### src/rtl/sat_updown_counter.sv
// Saturating up/down event counter with synchronous clear.
// Holds at all-ones when an increment cannot be absorbed, and flags the lost
// event on o_sat_drop for that cycle. A simultaneous inc and dec cancel out.
module sat_updown_counter #(
   parameter int CW = 8
) (
   input  logic          i_clk,
   input  logic          i_rst,
   input  logic          i_inc,
   input  logic          i_dec,
   input  logic          i_clr,
   output logic [CW-1:0] o_count,
   output logic          o_sat_drop
);

   localparam logic [CW-1:0] CNT_MAX = '1;

   logic [CW-1:0] r_count;

   // An increment at full scale with nothing leaving is an event we cannot store.
   always_comb begin
      o_sat_drop = i_inc && !i_dec && !i_clr && (r_count == CNT_MAX);
   end

   // Count register: clear wins, then net +1 / -1 with saturation at both ends.
   always_ff @(posedge i_clk or posedge i_rst) begin
      if (i_rst) begin
         r_count <= '0;
      end else if (i_clr) begin
         r_count <= '0;
      end else if (i_inc && !i_dec) begin
         if (r_count != CNT_MAX) begin
            r_count <= r_count + 1'b1;
         end
      end else if (i_dec && !i_inc) begin
         if (r_count != '0) begin
            r_count <= r_count - 1'b1;
         end
      end
   end

   assign o_count = r_count;

endmodule

### src/rtl/event_pacer.sv
// Event pacer: accepts event strobes (possibly back-to-back), queues them as a
// count, and re-issues them as single-cycle strobes spaced at least MIN_GAP
// cycles apart so a downstream strobe synchroniser never drops one.
// Reset asserts asynchronously and releases through a two-flop synchroniser.
module event_pacer #(
   parameter int MIN_GAP = 8,
   parameter int CW      = 8
) (
   input  logic          i_clk,
   input  logic          i_reset,
   input  logic          i_stb,
   input  logic          i_clear,
   output logic          o_stb,
   output logic [CW-1:0] o_pending,
   output logic          o_overflow,
   output logic          o_busy
);

   localparam int             GW       = $clog2(MIN_GAP) + 1;
   localparam logic [GW-1:0]  GAP_LOAD = GW'(MIN_GAP - 1);

   logic          r_rst_meta;
   logic          r_rst_sync;
   logic [GW-1:0] r_gap;
   logic          r_stb;
   logic          r_overflow;
   logic          w_issue;
   logic          w_inc;
   logic          w_sat_drop;
   logic [CW-1:0] w_pending;

   // Reset synchroniser: immediate assert, release aligned to i_clk.
   always_ff @(posedge i_clk or posedge i_reset) begin
      if (i_reset) begin
         r_rst_meta <= 1'b1;
         r_rst_sync <= 1'b1;
      end else begin
         r_rst_meta <= 1'b0;
         r_rst_sync <= r_rst_meta;
      end
   end

   // Issue when the spacing window has elapsed and there is something to send;
   // a clear suppresses issue and discards any same-cycle event.
   always_comb begin
      w_issue = (r_gap == '0) && !i_clear && ((w_pending != '0) || i_stb);
      w_inc   = i_stb && !i_clear;
   end

   sat_updown_counter #(
      .CW (CW)
   ) u_pending (
      .i_clk      (i_clk),
      .i_rst      (r_rst_sync),
      .i_inc      (w_inc),
      .i_dec      (w_issue),
      .i_clr      (i_clear),
      .o_count    (w_pending),
      .o_sat_drop (w_sat_drop)
   );

   // Gap timer: reloads on every issue, counts down otherwise; clear leaves it running.
   always_ff @(posedge i_clk or posedge r_rst_sync) begin
      if (r_rst_sync) begin
         r_gap <= '0;
      end else if (w_issue) begin
         r_gap <= GAP_LOAD;
      end else if (r_gap != '0) begin
         r_gap <= r_gap - 1'b1;
      end
   end

   // Registered paced strobe keeps inputs off any combinational output path.
   always_ff @(posedge i_clk or posedge r_rst_sync) begin
      if (r_rst_sync) begin
         r_stb <= 1'b0;
      end else begin
         r_stb <= w_issue;
      end
   end

   // Sticky overflow: set by a dropped event, cleared only by clear or reset.
   always_ff @(posedge i_clk or posedge r_rst_sync) begin
      if (r_rst_sync) begin
         r_overflow <= 1'b0;
      end else if (i_clear) begin
         r_overflow <= 1'b0;
      end else if (w_sat_drop) begin
         r_overflow <= 1'b1;
      end
   end

   // Busy derives only from registered state.
   always_comb begin
      o_busy = (w_pending != '0) || (r_gap != '0);
   end

   assign o_stb      = r_stb;
   assign o_pending  = w_pending;
   assign o_overflow = r_overflow;

endmodule

### config.mk
export PLATFORM = ihp-sg13g2
export DESIGN_NAME = event_pacer
export DESIGN_NICKNAME = d
export VERILOG_FILES = /design/src/rtl/sat_updown_counter.sv /design/src/rtl/event_pacer.sv
export SDC_FILE = /design/constraint.sdc
export NUM_CORES = 1
export LEC_CHECK = 0
export BUFFER_PORTS_ARGS = -buffer_cell sg13g2_buf_4
export CORE_AREA = 18 18 81 84
export CTS_BUF_LIST = sg13g2_buf_2
export CTS_CLUSTER_DIAMETER = 60
export CTS_CLUSTER_SIZE = 4
export DETAILED_ROUTE_END_ITERATION = 8
export DIE_AREA = 0 0 99 102
export GPL_TIMING_DRIVEN = 0
export PLACE_DENSITY_LB_ADDON = 0.2
export SYNTH_ARGS = -nofsm -noshare
export SYNTH_HDL_FRONTEND = slang
export SYNTH_HIERARCHICAL = 1
export SYNTH_SLANG_ARGS = --single-unit
export TNS_END_PERCENT = 20
### constraint.sdc
create_clock -name i_clk -period 2.3 [get_ports i_clk]
set_input_delay 0.115 -clock i_clk [delete_from_list [all_inputs] [get_ports i_clk]]
set_output_delay 0.115 -clock i_clk [all_outputs]
set_load 0.05 [all_outputs]
==> results.py, run 1 <==
metrics = {
    "setup_path": {
        "critPathKind": "register to register",
        "reg2reg_from": "u_pending/o_count[2]$_DFFE_PP0P_",
        "path_delay_family": "simple AND/OR/NAND/NOR gates",
        "rr_worst_depth": 11,
        "required_ns": 2.37,
        "path_max_fanout": 8,
        "slowest_stage": "nand3b_1",
        "crit_end": "u_pending/o_count[1]$_DFFE_PP0P_",
        "path_depth": 11,
        "crit_start": "u_pending/o_count[2]$_DFFE_PP0P_",
        "slowest_delay_ns": 0.27,
        "worst-r2r-setup-slack_ns": 0.24,
        "arrival_ns": 2.12,
        "r2r-end": "u_pending/o_count[1]$_DFFE_PP0P_",
        "path_cells": "buf_1 -> nor4_1 -> and2_1 -> a21oi_1 -> nand3b_1 -> or4_1 -> nand3_1 -> buf_8 -> buf_1 -> a21oi_1 -> mux2_1",
        "endpoint_kind": "register",
        "path_buf_inv": 3,
        "critPathLaunchType": "register",
    },
    "sta": {
        "finalSetupTns_ns": 0,
        "slew_violations": 0,
        "tightest_slew_ns": 0.264,
        "hold_ws_ns": 0.0930,
        "fin_worst_skew_ns": 0.00440,
        "setup_viol": 0,
        "setup_ws_ns": 0.244,
        "hold_viol": 0,
        "fin_crit_sh_pct": 89.4,
        "fmax_mhz": 486,
        "fin_crit_ns": 2.06,
        "rsz0062_at_grt": "false",
        "drv_fanout": 0,
        "max_slew_margin_pct": 89.5,
    },
    "floorplanning": {
        "coreArea_um2": 4010,
        "io-pin-count": 15,
        "fp.dieArea_um2": 10100,
        "die_w_um": 99,
        "die_h_um": 102,
        "taps": 0,
        "rows": 17,
        "start_util_pct": 41.8,
    },
    "clock_network": {
        "clk_latency_ns": 0.18,
        "cts-htree-levels": 2,
        "cts_setup_buffers": 0,
        "post_cts_resized": 0,
        "cts.clk_slew.worst_paths_ns": 0.05,
        "numCtsBuffers": 5,
        "cts_tree": "built",
        "cts_hold_buffers": 0,
        "cts_buffer_depth": 2,
        "cts.sinks": 16,
        "cts_root_buf": "buf_2",
    },
    "power_and_ir_drop": {
        "power_density_nw_per_um2": 589,
        "power.switching_mw": 0.408,
        "vdd_drop_max_mv": 3.30,
        "clkPwrFrac_pct": 8.9,
        "total_power_mw": 1.16,
        "p_leak_nw": 137,
        "switching_share_pct": 35.3,
        "power_frac_seq_pct": 45.5,
        "p_int_mw": 0.748,
        "pwr-share-comb_pct": 45.6,
    },
    "logic_synthesis": {
        "ys_types": 27,
        "synthCells": 105,
        "ys_seq_area_share_pct": 46.8,
        "synth_flop_cell": "dfrbpq_1",
        "yosysWarnings": 4,
        "syn_area_per_cell_um2": 16.0,
        "syn_area_um2": 1680,
        "synthesis.nets": 109,
        "synth_seq_cells": 16,
    },
    "placed_design": {
        "portBuffers": 14,
        "place_ws_ns": 0.258,
        "hpwlAfterDp_um": 2180,
        "gp_congestion": 0.455,
        "place_area_um2": 1920,
    },
    "global_route": {
        "antenna_found_initial": 0,
        "grt_usage_pct": 4.46,
        "grt_overflow": 0,
        "grt_max_degree": 9,
        "grt_pass1_wl_um": 4900,
        "first_global_vias": 819,
    },
    "layout": {
        "fillCellCount": 241,
        "final_nets": 135,
        "syn_to_final_growth_pct": 17.0,
        "finalInstanceArea_um2": 1960,
        "drive_above_1_share_pct": 20.9,
        "diodes": 0,
    },
    "route": {
        "first_pass_iters": 4,
        "routed-wl-metal4_um": 152,
        "drc": 0,
        "viasPerCell": 6.46,
        "avgRoutedWirePerCell_um": 22.3,
        "drt_iter0_drc": 62,
        "wl_metal2_um": 1440,
        "routed-wl-metal3_um": 1290,
        "wirelength_um": 2880,
        "ant_nets": 0,
        "vias": 833,
    },
    "run": {
        "cap_violations": 0,
    },
    "status": {
        "outcome": "finished clean",
    },
    "hold_path": {
        "hold_class": "input port to register",
    },
}
## worst min path at each step
stage / startpoint / end / slack, ns / cells past startpoint
after global placement: r_rst_meta$_DFF_PP1_ / r_rst_sync$_DFF_PP1_ / 0.19 / 0
after global routing: i_clear / o_overflow$_DFFE_PP0P_ / 0.08 / 2
final: i_clear / o_overflow$_DFFE_PP0P_ / 0.09 / 2
after CTS: i_clear / o_overflow$_DFFE_PP0P_ / 0.09 / 2
after detailed placement: r_rst_meta$_DFF_PP1_ / r_rst_sync$_DFF_PP1_ / 0.19 / 0
after floorplan: i_clear / o_overflow$_DFFE_PP0P_ / 0.17 / 1
## synth_stat cells, types with 3 or more instances
cell | instances | area (um^2)
a21oi_1 | 11 | 99.8
a221oi_1 | 4 | 58.1
and2_1 | 4 | 36.3
dfrbpq_1 | 16 | 784
inv_1 | 8 | 43.5
nand2_1 | 5 | 36.3
nand2b_1 | 3 | 27.2
nand4_1 | 4 | 43.5
nor2_1 | 11 | 79.8
nor2b_1 | 3 | 27.2
nor3_1 | 5 | 45.4
nor4_1 | 4 | 43.5
o21ai_1 | 7 | 63.5
or3_2 | 3 | 43.5
## cell families (layout without fill, tap and decap cells)
| kind of cell | Yosys count | in the layout | share of synthesized area [%] |
|---|---|---|---|
| other cells | 1 | 1 | 0.433 |
| simple gates | 49 | 49 | 28.2 |
| buf+inv | 10 | 34 | 4.44 |
| xor+xnor | 4 | 4 | 3.46 |
| flops | 16 | 16 | 46.8 |
| compound gates | 22 | 22 | 13.2 |
| mux | 3 | 3 | 3.46 |
## placed cells by master, fill, tap and decap left out, drive strengths merged, types with 5 or more instances in the layout
cell type  Yosys  layout
a21oi         11      11
buf            2      26
dfrbpq        16      16
inv            8       8
nand2          5       5
nor2          11      11
nor3           5       5
nor4           5       5
o21ai          7       7
## area by class of cell
cell class / count / area [um^2] / area share (%)
buffer: 2 / 30.8 / 1.57
tie: 1 / 7.26 / 0.370
timing repair buffer: 19 / 240 / 12.2
multi-input combinational: 78 / 811 / 41.4
inverter: 8 / 43.5 / 2.22
sequential: 16 / 784 / 40.0
clock buffer: 5 / 45.4 / 2.31
## registers in the layout, indices dropped and copies added (netlist names)
register	count
o_overflow	1
r_rst_sync	1
r_gap	4
r_rst_meta	1
u_pending/o_count	8
o_stb	1
## worst reg2reg max path, delay by kind of cell (launching register included)
family          cells  stage delay, ns
simple gates        5            0.99
buf+inv             3            0.38
compound gates      2            0.24
flops               1            0.19
mux                 1            0.14
## power by group through the flow
stage	logic (mW)	registers (mW)	clock network (mW)
after floorplan	0.303	0.607	0
after global placement	0.486	0.550	0
after detailed placement	0.524	0.532	0
after CTS	0.527	0.526	0.106
after global routing	0.577	0.533	0.117
final	0.528	0.526	0.103
## metal layers
| layer | part of all wire, % | GRT usage [%] |
|---|---|---|
| Metal2 | 50 | 10.4 |
| Metal3 | 45 | 7.40 |
| Metal4 | 5.3 | 0.376 |
| Metal5 | 0 | 0 |
## metrics by stage
step	utilization [%]	cells
floorplan	-	105
global placement	46.9	119
detailed placement	47.8	124
CTS	48.9	129
global route	48.9	129
finish	48.9	129
Note: power is estimated with default switching activity, not from simulation.
==> run 2: changes to the inputs <==
--- a/config.mk
+++ b/config.mk
@@ -6,6 +6,7 @@
 export NUM_CORES = 1
 export LEC_CHECK = 0
 export BUFFER_PORTS_ARGS = -buffer_cell sg13g2_buf_4
+export CAP_MARGIN = 20
 export CORE_AREA = 18 18 81 84
 export CTS_BUF_LIST = sg13g2_buf_2
 export CTS_CLUSTER_DIAMETER = 60
@@ -14,6 +15,7 @@
 export DIE_AREA = 0 0 99 102
 export GPL_TIMING_DRIVEN = 0
 export PLACE_DENSITY_LB_ADDON = 0.2
+export REMOVE_ABC_BUFFERS = 1
 export SYNTH_ARGS = -nofsm -noshare
 export SYNTH_HDL_FRONTEND = slang
 export SYNTH_HIERARCHICAL = 1
==> constraint.sdc (replaced) <==
create_clock -name i_clk -period 2.15 [get_ports i_clk]
set_input_delay 0.1075 -clock i_clk [delete_from_list [all_inputs] [get_ports i_clk]]
set_output_delay 0.1075 -clock i_clk [all_outputs]
set_load 0.05 [all_outputs]
==> results.py, run 2 (same netlist as run 1, synthesis figures left out) <==
metrics = {
    "clock_network": {
        "cts_buffer_depth": 2,
        "cts_root_buf": "buf_2",
        "cts_hold_buffers": 0,
        "cts_setup_buffers": 0,
        "cts.sinks": 16,
        "clk_latency_ns": 0.19,
        "post_cts_resized": 0,
        "numCtsBuffers": 5,
        "cts_tree": "built",
        "cts.clk_slew.worst_paths_ns": 0.05,
        "cts-htree-levels": 2,
    },
    "floorplanning": {
        "die_h_um": 102,
        "coreArea_um2": 4010,
        "die_w_um": 99,
        "rows": 17,
        "fp.dieArea_um2": 10100,
        "io-pin-count": 15,
        "start_util_pct": 41.8,
        "taps": 0,
    },
    "power_and_ir_drop": {
        "power.switching_mw": 0.442,
        "vdd_drop_max_mv": 2.93,
        "p_leak_nw": 137,
        "clkPwrFrac_pct": 9.2,
        "power_frac_seq_pct": 46.0,
        "power_density_nw_per_um2": 630,
        "switching_share_pct": 36.1,
        "pwr-share-comb_pct": 44.9,
        "p_int_mw": 0.783,
    },
    "route": {
        "drc": 0,
        "vias": 843,
        "avgRoutedWirePerCell_um": 23.8,
        "first_pass_iters": 4,
        "viasPerCell": 6.53,
        "ant_nets": 0,
        "wirelength_um": 3070,
        "drt_iter0_drc": 116,
        "wl_metal2_um": 1590,
        "routed-wl-metal3_um": 1320,
        "routed-wl-metal4_um": 155,
    },
    "layout": {
        "diodes": 0,
        "largest_reg_flops": 8,
        "post-route-util_pct": 48.5,
        "layout_commonest_cell": "dfrbpq_1",
        "final_nets": 135,
        "drive_above_1_share_pct": 20.2,
        "syn_to_final_growth_pct": 16.0,
        "layout_common_cells": "dfrbpq_1, buf_4, nor2_1, a21oi_1, inv_1",
    },
    "setup_path": {
        "critPathKind": "register to register",
        "slowest_stage": "nand2b_2",
        "path_max_fanout": 8,
        "required_ns": 2.21,
        "path_cells": "buf_1 -> nor4_1 -> and2_1 -> a21oi_1 -> nand2b_2 -> nand4_1 -> nand3_1 -> buf_1 -> or3_2 -> a21oi_1",
        "endpoint_kind": "register",
        "slowest_delay_ns": 0.21,
        "critPathLaunchType": "register",
        "arrival_ns": 1.95,
    },
    "placed_design": {
        "portBuffers": 14,
        "gp_congestion": 0.467,
        "hpwlAfterDp_um": 2320,
    },
    "sta": {
        "rsz0062_at_grt": "false",
        "fin_crit_sh_pct": 88.2,
        "finalSetupTns_ns": 0,
        "setup_viol": 0,
        "hold_viol": 0,
        "tightest_slew_ns": 0.284,
        "fmax_mhz": 527,
        "slew_violations": 0,
        "fin_crit_ns": 1.90,
        "max_slew_margin_pct": 88.7,
        "drv_fanout": 0,
        "fin_worst_skew_ns": 0.00486,
    },
    "global_route": {
        "antenna_found_initial": 0,
        "first_global_vias": 820,
        "grt_usage_pct": 4.63,
        "grt_pass1_wl_um": 5080,
        "grt_overflow": 0,
        "grt_max_degree": 9,
    },
    "run": {
        "cap_violations": 0,
    },
    "status": {
        "outcome": "finished clean",
    },
    "hold_path": {
        "hold_class": "input port to register",
    },
}
[run 2: cell types whose count changed in the layout (fill, tap and decap cells not counted)]
cell	before	now
buf_8	1	0
buf_1	6	7
[run 2: layer usage]
metal	vias to the layer above	GRT usage, %	share of wire (%)
Metal1	432	-	-
Metal5	-	0	0
Metal3	35	6.87	43
Metal2	376	11.8	52
Metal4	0	0.423	5.1
[run 2: final timing paths]
kind	slack [ns]	endpoint	depth (start not counted)	from
max	0.25	u_pending/o_count[5]$_DFFE_PP0P_	10	u_pending/o_count[3]$_DFFE_PP0P_
min	0.09	r_gap[0]$_DFFE_PP0P_	2	i_clear
max reg2reg	0.25	u_pending/o_count[5]$_DFFE_PP0P_	10	u_pending/o_count[3]$_DFFE_PP0P_
min reg2reg	0.20	r_rst_sync$_DFF_PP1_	0	r_rst_meta$_DFF_PP1_
max in group asynchronous	1.41	u_pending/o_count[2]$_DFFE_PP0P_	2	r_rst_sync$_DFF_PP1_
min in group asynchronous	0.13	r_rst_sync$_DFF_PP1_	2	i_reset
[run 2: worst max-delay path, delay by kind of cell, from the launching register on]
kind | cells | cell delay [ns]
AOI/OAI and AO/OA | 2 | 0.25
DFF | 1 | 0.19
buffers and inverters | 2 | 0.33
and+or+nand+nor | 6 | 1.00
[run 2: area by class of cell]
cell class	count	area, um^2
Clock buffer	5	45.4
Fill cell	238	2060
Inverter	8	43.5
Multi-Input combinational cell	78	811
Sequential cell	16	784
Tie cell	1	7.26
Timing Repair Buffer	21	254
[run 2: power groups by stage]
stage | combinational (mW) | sequential (mW) | clock (mW)
after detailed placement | 0.550 | 0.570 | 0
after global placement | 0.495 | 0.592 | 0
final | 0.550 | 0.563 | 0.113
after CTS | 0.550 | 0.564 | 0.116
after floorplan | 0.302 | 0.649 | 0
after global routing | 0.602 | 0.571 | 0.128
[run 2: stage by stage]
step,area [um^2],hold slack [ns],setup slack (ns),std cells,total power [mW]
floorplan,1650,0.160,0.433,103,0.951
global placement,1850,0.187,0.270,117,1.09
detailed placement,1890,0.189,0.139,123,1.12
CTS,1940,0.0911,0.125,128,1.23
global route,1950,0.0910,0.0995,129,1.30
finish,1950,0.0889,0.253,129,1.23
==> run 3: changes to the inputs <==
--- a/config.mk
+++ b/config.mk
@@ -7,12 +7,11 @@
 export LEC_CHECK = 0
 export BUFFER_PORTS_ARGS = -buffer_cell sg13g2_buf_4
 export CAP_MARGIN = 20
-export CORE_AREA = 18 18 81 84
+export CORE_UTILIZATION = 33
 export CTS_BUF_LIST = sg13g2_buf_2
 export CTS_CLUSTER_DIAMETER = 60
 export CTS_CLUSTER_SIZE = 4
 export DETAILED_ROUTE_END_ITERATION = 8
-export DIE_AREA = 0 0 99 102
 export GPL_TIMING_DRIVEN = 0
 export PLACE_DENSITY_LB_ADDON = 0.2
 export REMOVE_ABC_BUFFERS = 1
==> constraint.sdc (replaced) <==
create_clock -name i_clk -period 1.6 [get_ports i_clk]
set_input_delay 0.08 -clock i_clk [delete_from_list [all_inputs] [get_ports i_clk]]
set_output_delay 0.08 -clock i_clk [all_outputs]
set_load 0.05 [all_outputs]
==> results.py, run 3 (same netlist as run 1, synthesis figures left out) <==
metrics = {
    "power_and_ir_drop": {
        "pwr-share-comb_pct": 48.4,
        "vdd_drop_max_mv": 5.40,
        "total_power_mw": 1.79,
        "switching_share_pct": 34.9,
        "power_density_nw_per_um2": 838,
        "p_int_mw": 1.16,
        "clkPwrFrac_pct": 8.3,
        "power_frac_seq_pct": 43.3,
        "p_leak_nw": 179,
        "power.switching_mw": 0.623,
    },
    "route": {
        "avgRoutedWirePerCell_um": 22.6,
        "viasPerCell": 6.24,
        "drc": 0,
        "vias": 874,
        "first_pass_iters": 4,
        "ant_nets": 0,
        "drt_iter0_drc": 45,
        "wirelength_um": 3170,
    },
    "floorplanning": {
        "start_util_pct": 34.9,
        "fp.dieArea_um2": 11300,
        "io-pin-count": 15,
        "coreArea_um2": 4800,
        "die_w_um": 106,
        "taps": 0,
        "rows": 18,
        "die_h_um": 106,
    },
    "sta": {
        "max_slew_margin_pct": 89.4,
        "fin_crit_ns": 1.51,
        "hold_viol": 0,
        "setup_viol": 0,
        "fmax_mhz": 663,
        "tightest_slew_ns": 0.265,
        "drv_fanout": 0,
        "finalSetupTns_ns": 0,
        "hold_ws_ns": 0.119,
        "fin_crit_sh_pct": 94.2,
        "fin_worst_skew_ns": 0.00756,
        "slew_violations": 0,
    },
    "placed_design": {
        "placedCellCount": 123,
        "place_area_um2": 1890,
        "gp_congestion": 0.455,
        "hpwlAfterDp_um": 2230,
        "portBuffers": 14,
    },
    "setup_path": {
        "worst-r2r-setup-slack_ns": 0.09,
        "critPathLaunchType": "register",
        "critPathKind": "register to register",
        "endpoint_kind": "register",
        "arrival_ns": 1.58,
        "path_max_fanout": 8,
        "required_ns": 1.67,
    },
    "clock_network": {
        "cts_hold_buffers": 0,
        "cts.clk_slew.worst_paths_ns": 0.05,
        "numCtsBuffers": 5,
        "clk_latency_ns": 0.19,
        "cts_tree": "built",
        "cts.sinks": 16,
        "cts_root_buf": "buf_2",
        "cts-htree-levels": 2,
        "cts_buffer_depth": 2,
    },
    "layout": {
        "finalInstanceArea_um2": 2130,
        "final_nets": 146,
        "diodes": 0,
        "drive_above_1_share_pct": 32.9,
        "syn_to_final_growth_pct": 27.2,
        "fillCellCount": 296,
        "largest_reg_flops": 8,
        "final_cells": 140,
        "layout_commonest_cell": "buf_4",
        "layout_common_cells": "buf_4, buf_1, nor2_1, dfrbpq_2, a21oi_1",
    },
    "run": {
        "cap_violations": 0,
    },
    "global_route": {
        "antenna_found_initial": 0,
        "grt_usage_pct": 4.21,
        "grt_pass1_wl_um": 5060,
        "grt_max_degree": 9,
        "first_global_vias": 822,
        "grt_overflow": 0,
    },
    "hold_path": {
        "hold_class": "input port to asynchronous set/reset pin",
    },
    "status": {
        "outcome": "finished clean",
    },
}
[run 3: cell count changes in the layout (fill, tap and decap cells not counted), moves of 2 or more]
cell / before / now
dfrbpq_1: 16 / 7
dfrbpq_2: 0 / 9
buf_1: 7 / 13
a21oi_1: 11 / 9
a21oi_2: 0 / 2
buf_4: 14 / 16
buf_8: 0 / 2
nor4_1: 4 / 2
nor4_2: 1 / 3
[run 3: per-layer routing]
metal   wire (um)  part of all wire, %  global-route usage [%]  vias to the layer above
Metal1          -                    -                       -                      457
Metal2       1590                   50                    10.6                      377
Metal3       1370                   43                    6.66                       40
Metal4        206                  6.5                  0.0436                        0
Metal5          0                    0                       0                        -
[run 3: layout make-up]
cell class | count | area [um^2] | share of cell area (%)
clock buffers | 5 | 45.4 | 2.13
inverters | 8 | 43.5 | 2.04
repair buffers | 32 | 383 | 18.0
tie cells | 1 | 7.26 | 0.340
flip-flops and latches | 16 | 800 | 37.5
multi-input cells | 78 | 853 | 40.0
[run 3: final timing paths]
path	start	end	cells after the start
max in group asynchronous	r_rst_sync$_DFF_PP1_	u_pending/o_count[1]$_DFFE_PP0P_	2
min	i_reset	r_rst_meta$_DFF_PP1_	2
min in group i_clk	i_clear	o_overflow$_DFFE_PP0P_	4
max	u_pending/o_count[2]$_DFFE_PP0P_	u_pending/o_count[1]$_DFFE_PP0P_	10
max reg2reg	u_pending/o_count[2]$_DFFE_PP0P_	u_pending/o_count[1]$_DFFE_PP0P_	10
min reg2reg	r_rst_meta$_DFF_PP1_	r_rst_sync$_DFF_PP1_	0
[run 3: what timing repair did]
| item | CTS | global route |
|---|---|---|
| setup endpoints to repair | 9 | 7 |
| setup buffers | 3 | 9 |
| pin swaps | 2 | 5 |
| resized for setup | 8 | 18 |
[run 3: power by group through the flow]
stage / clock, mW / combinational (mW) / sequential [mW]
2_1_floorplan: 0 / 0.406 / 0.872
3_5_place_dp: 0 / 0.736 / 0.761
6_report: 0.149 / 0.864 / 0.774
5_1_grt: 0.175 / 0.945 / 0.782
4_1_cts: 0.156 / 0.788 / 0.753
3_3_place_gp: 0 / 0.671 / 0.794
[run 3: metrics by stage]
step           setup WS [ns]  utilization, %
2_1_floorplan         -0.117               -
5_1_grt              -0.0151            44.4
3_3_place_gp          -0.265            38.5
4_1_cts               0.0251            41.4
3_5_place_dp          -0.403            39.4
6_report              0.0925            44.4
[run 3: worst max-delay path, stage by stage (launching register included)]
cell and delay, ns:
dfrbpq_2 0.20, buf_8 0.08, nor4_2 0.12, and2_2 0.14, a21oi_2 0.09, nand3b_1 0.14, or4_1 0.24, nand3_1 0.07
buf_4 0.13, a21oi_2 0.04, mux2_1 0.13
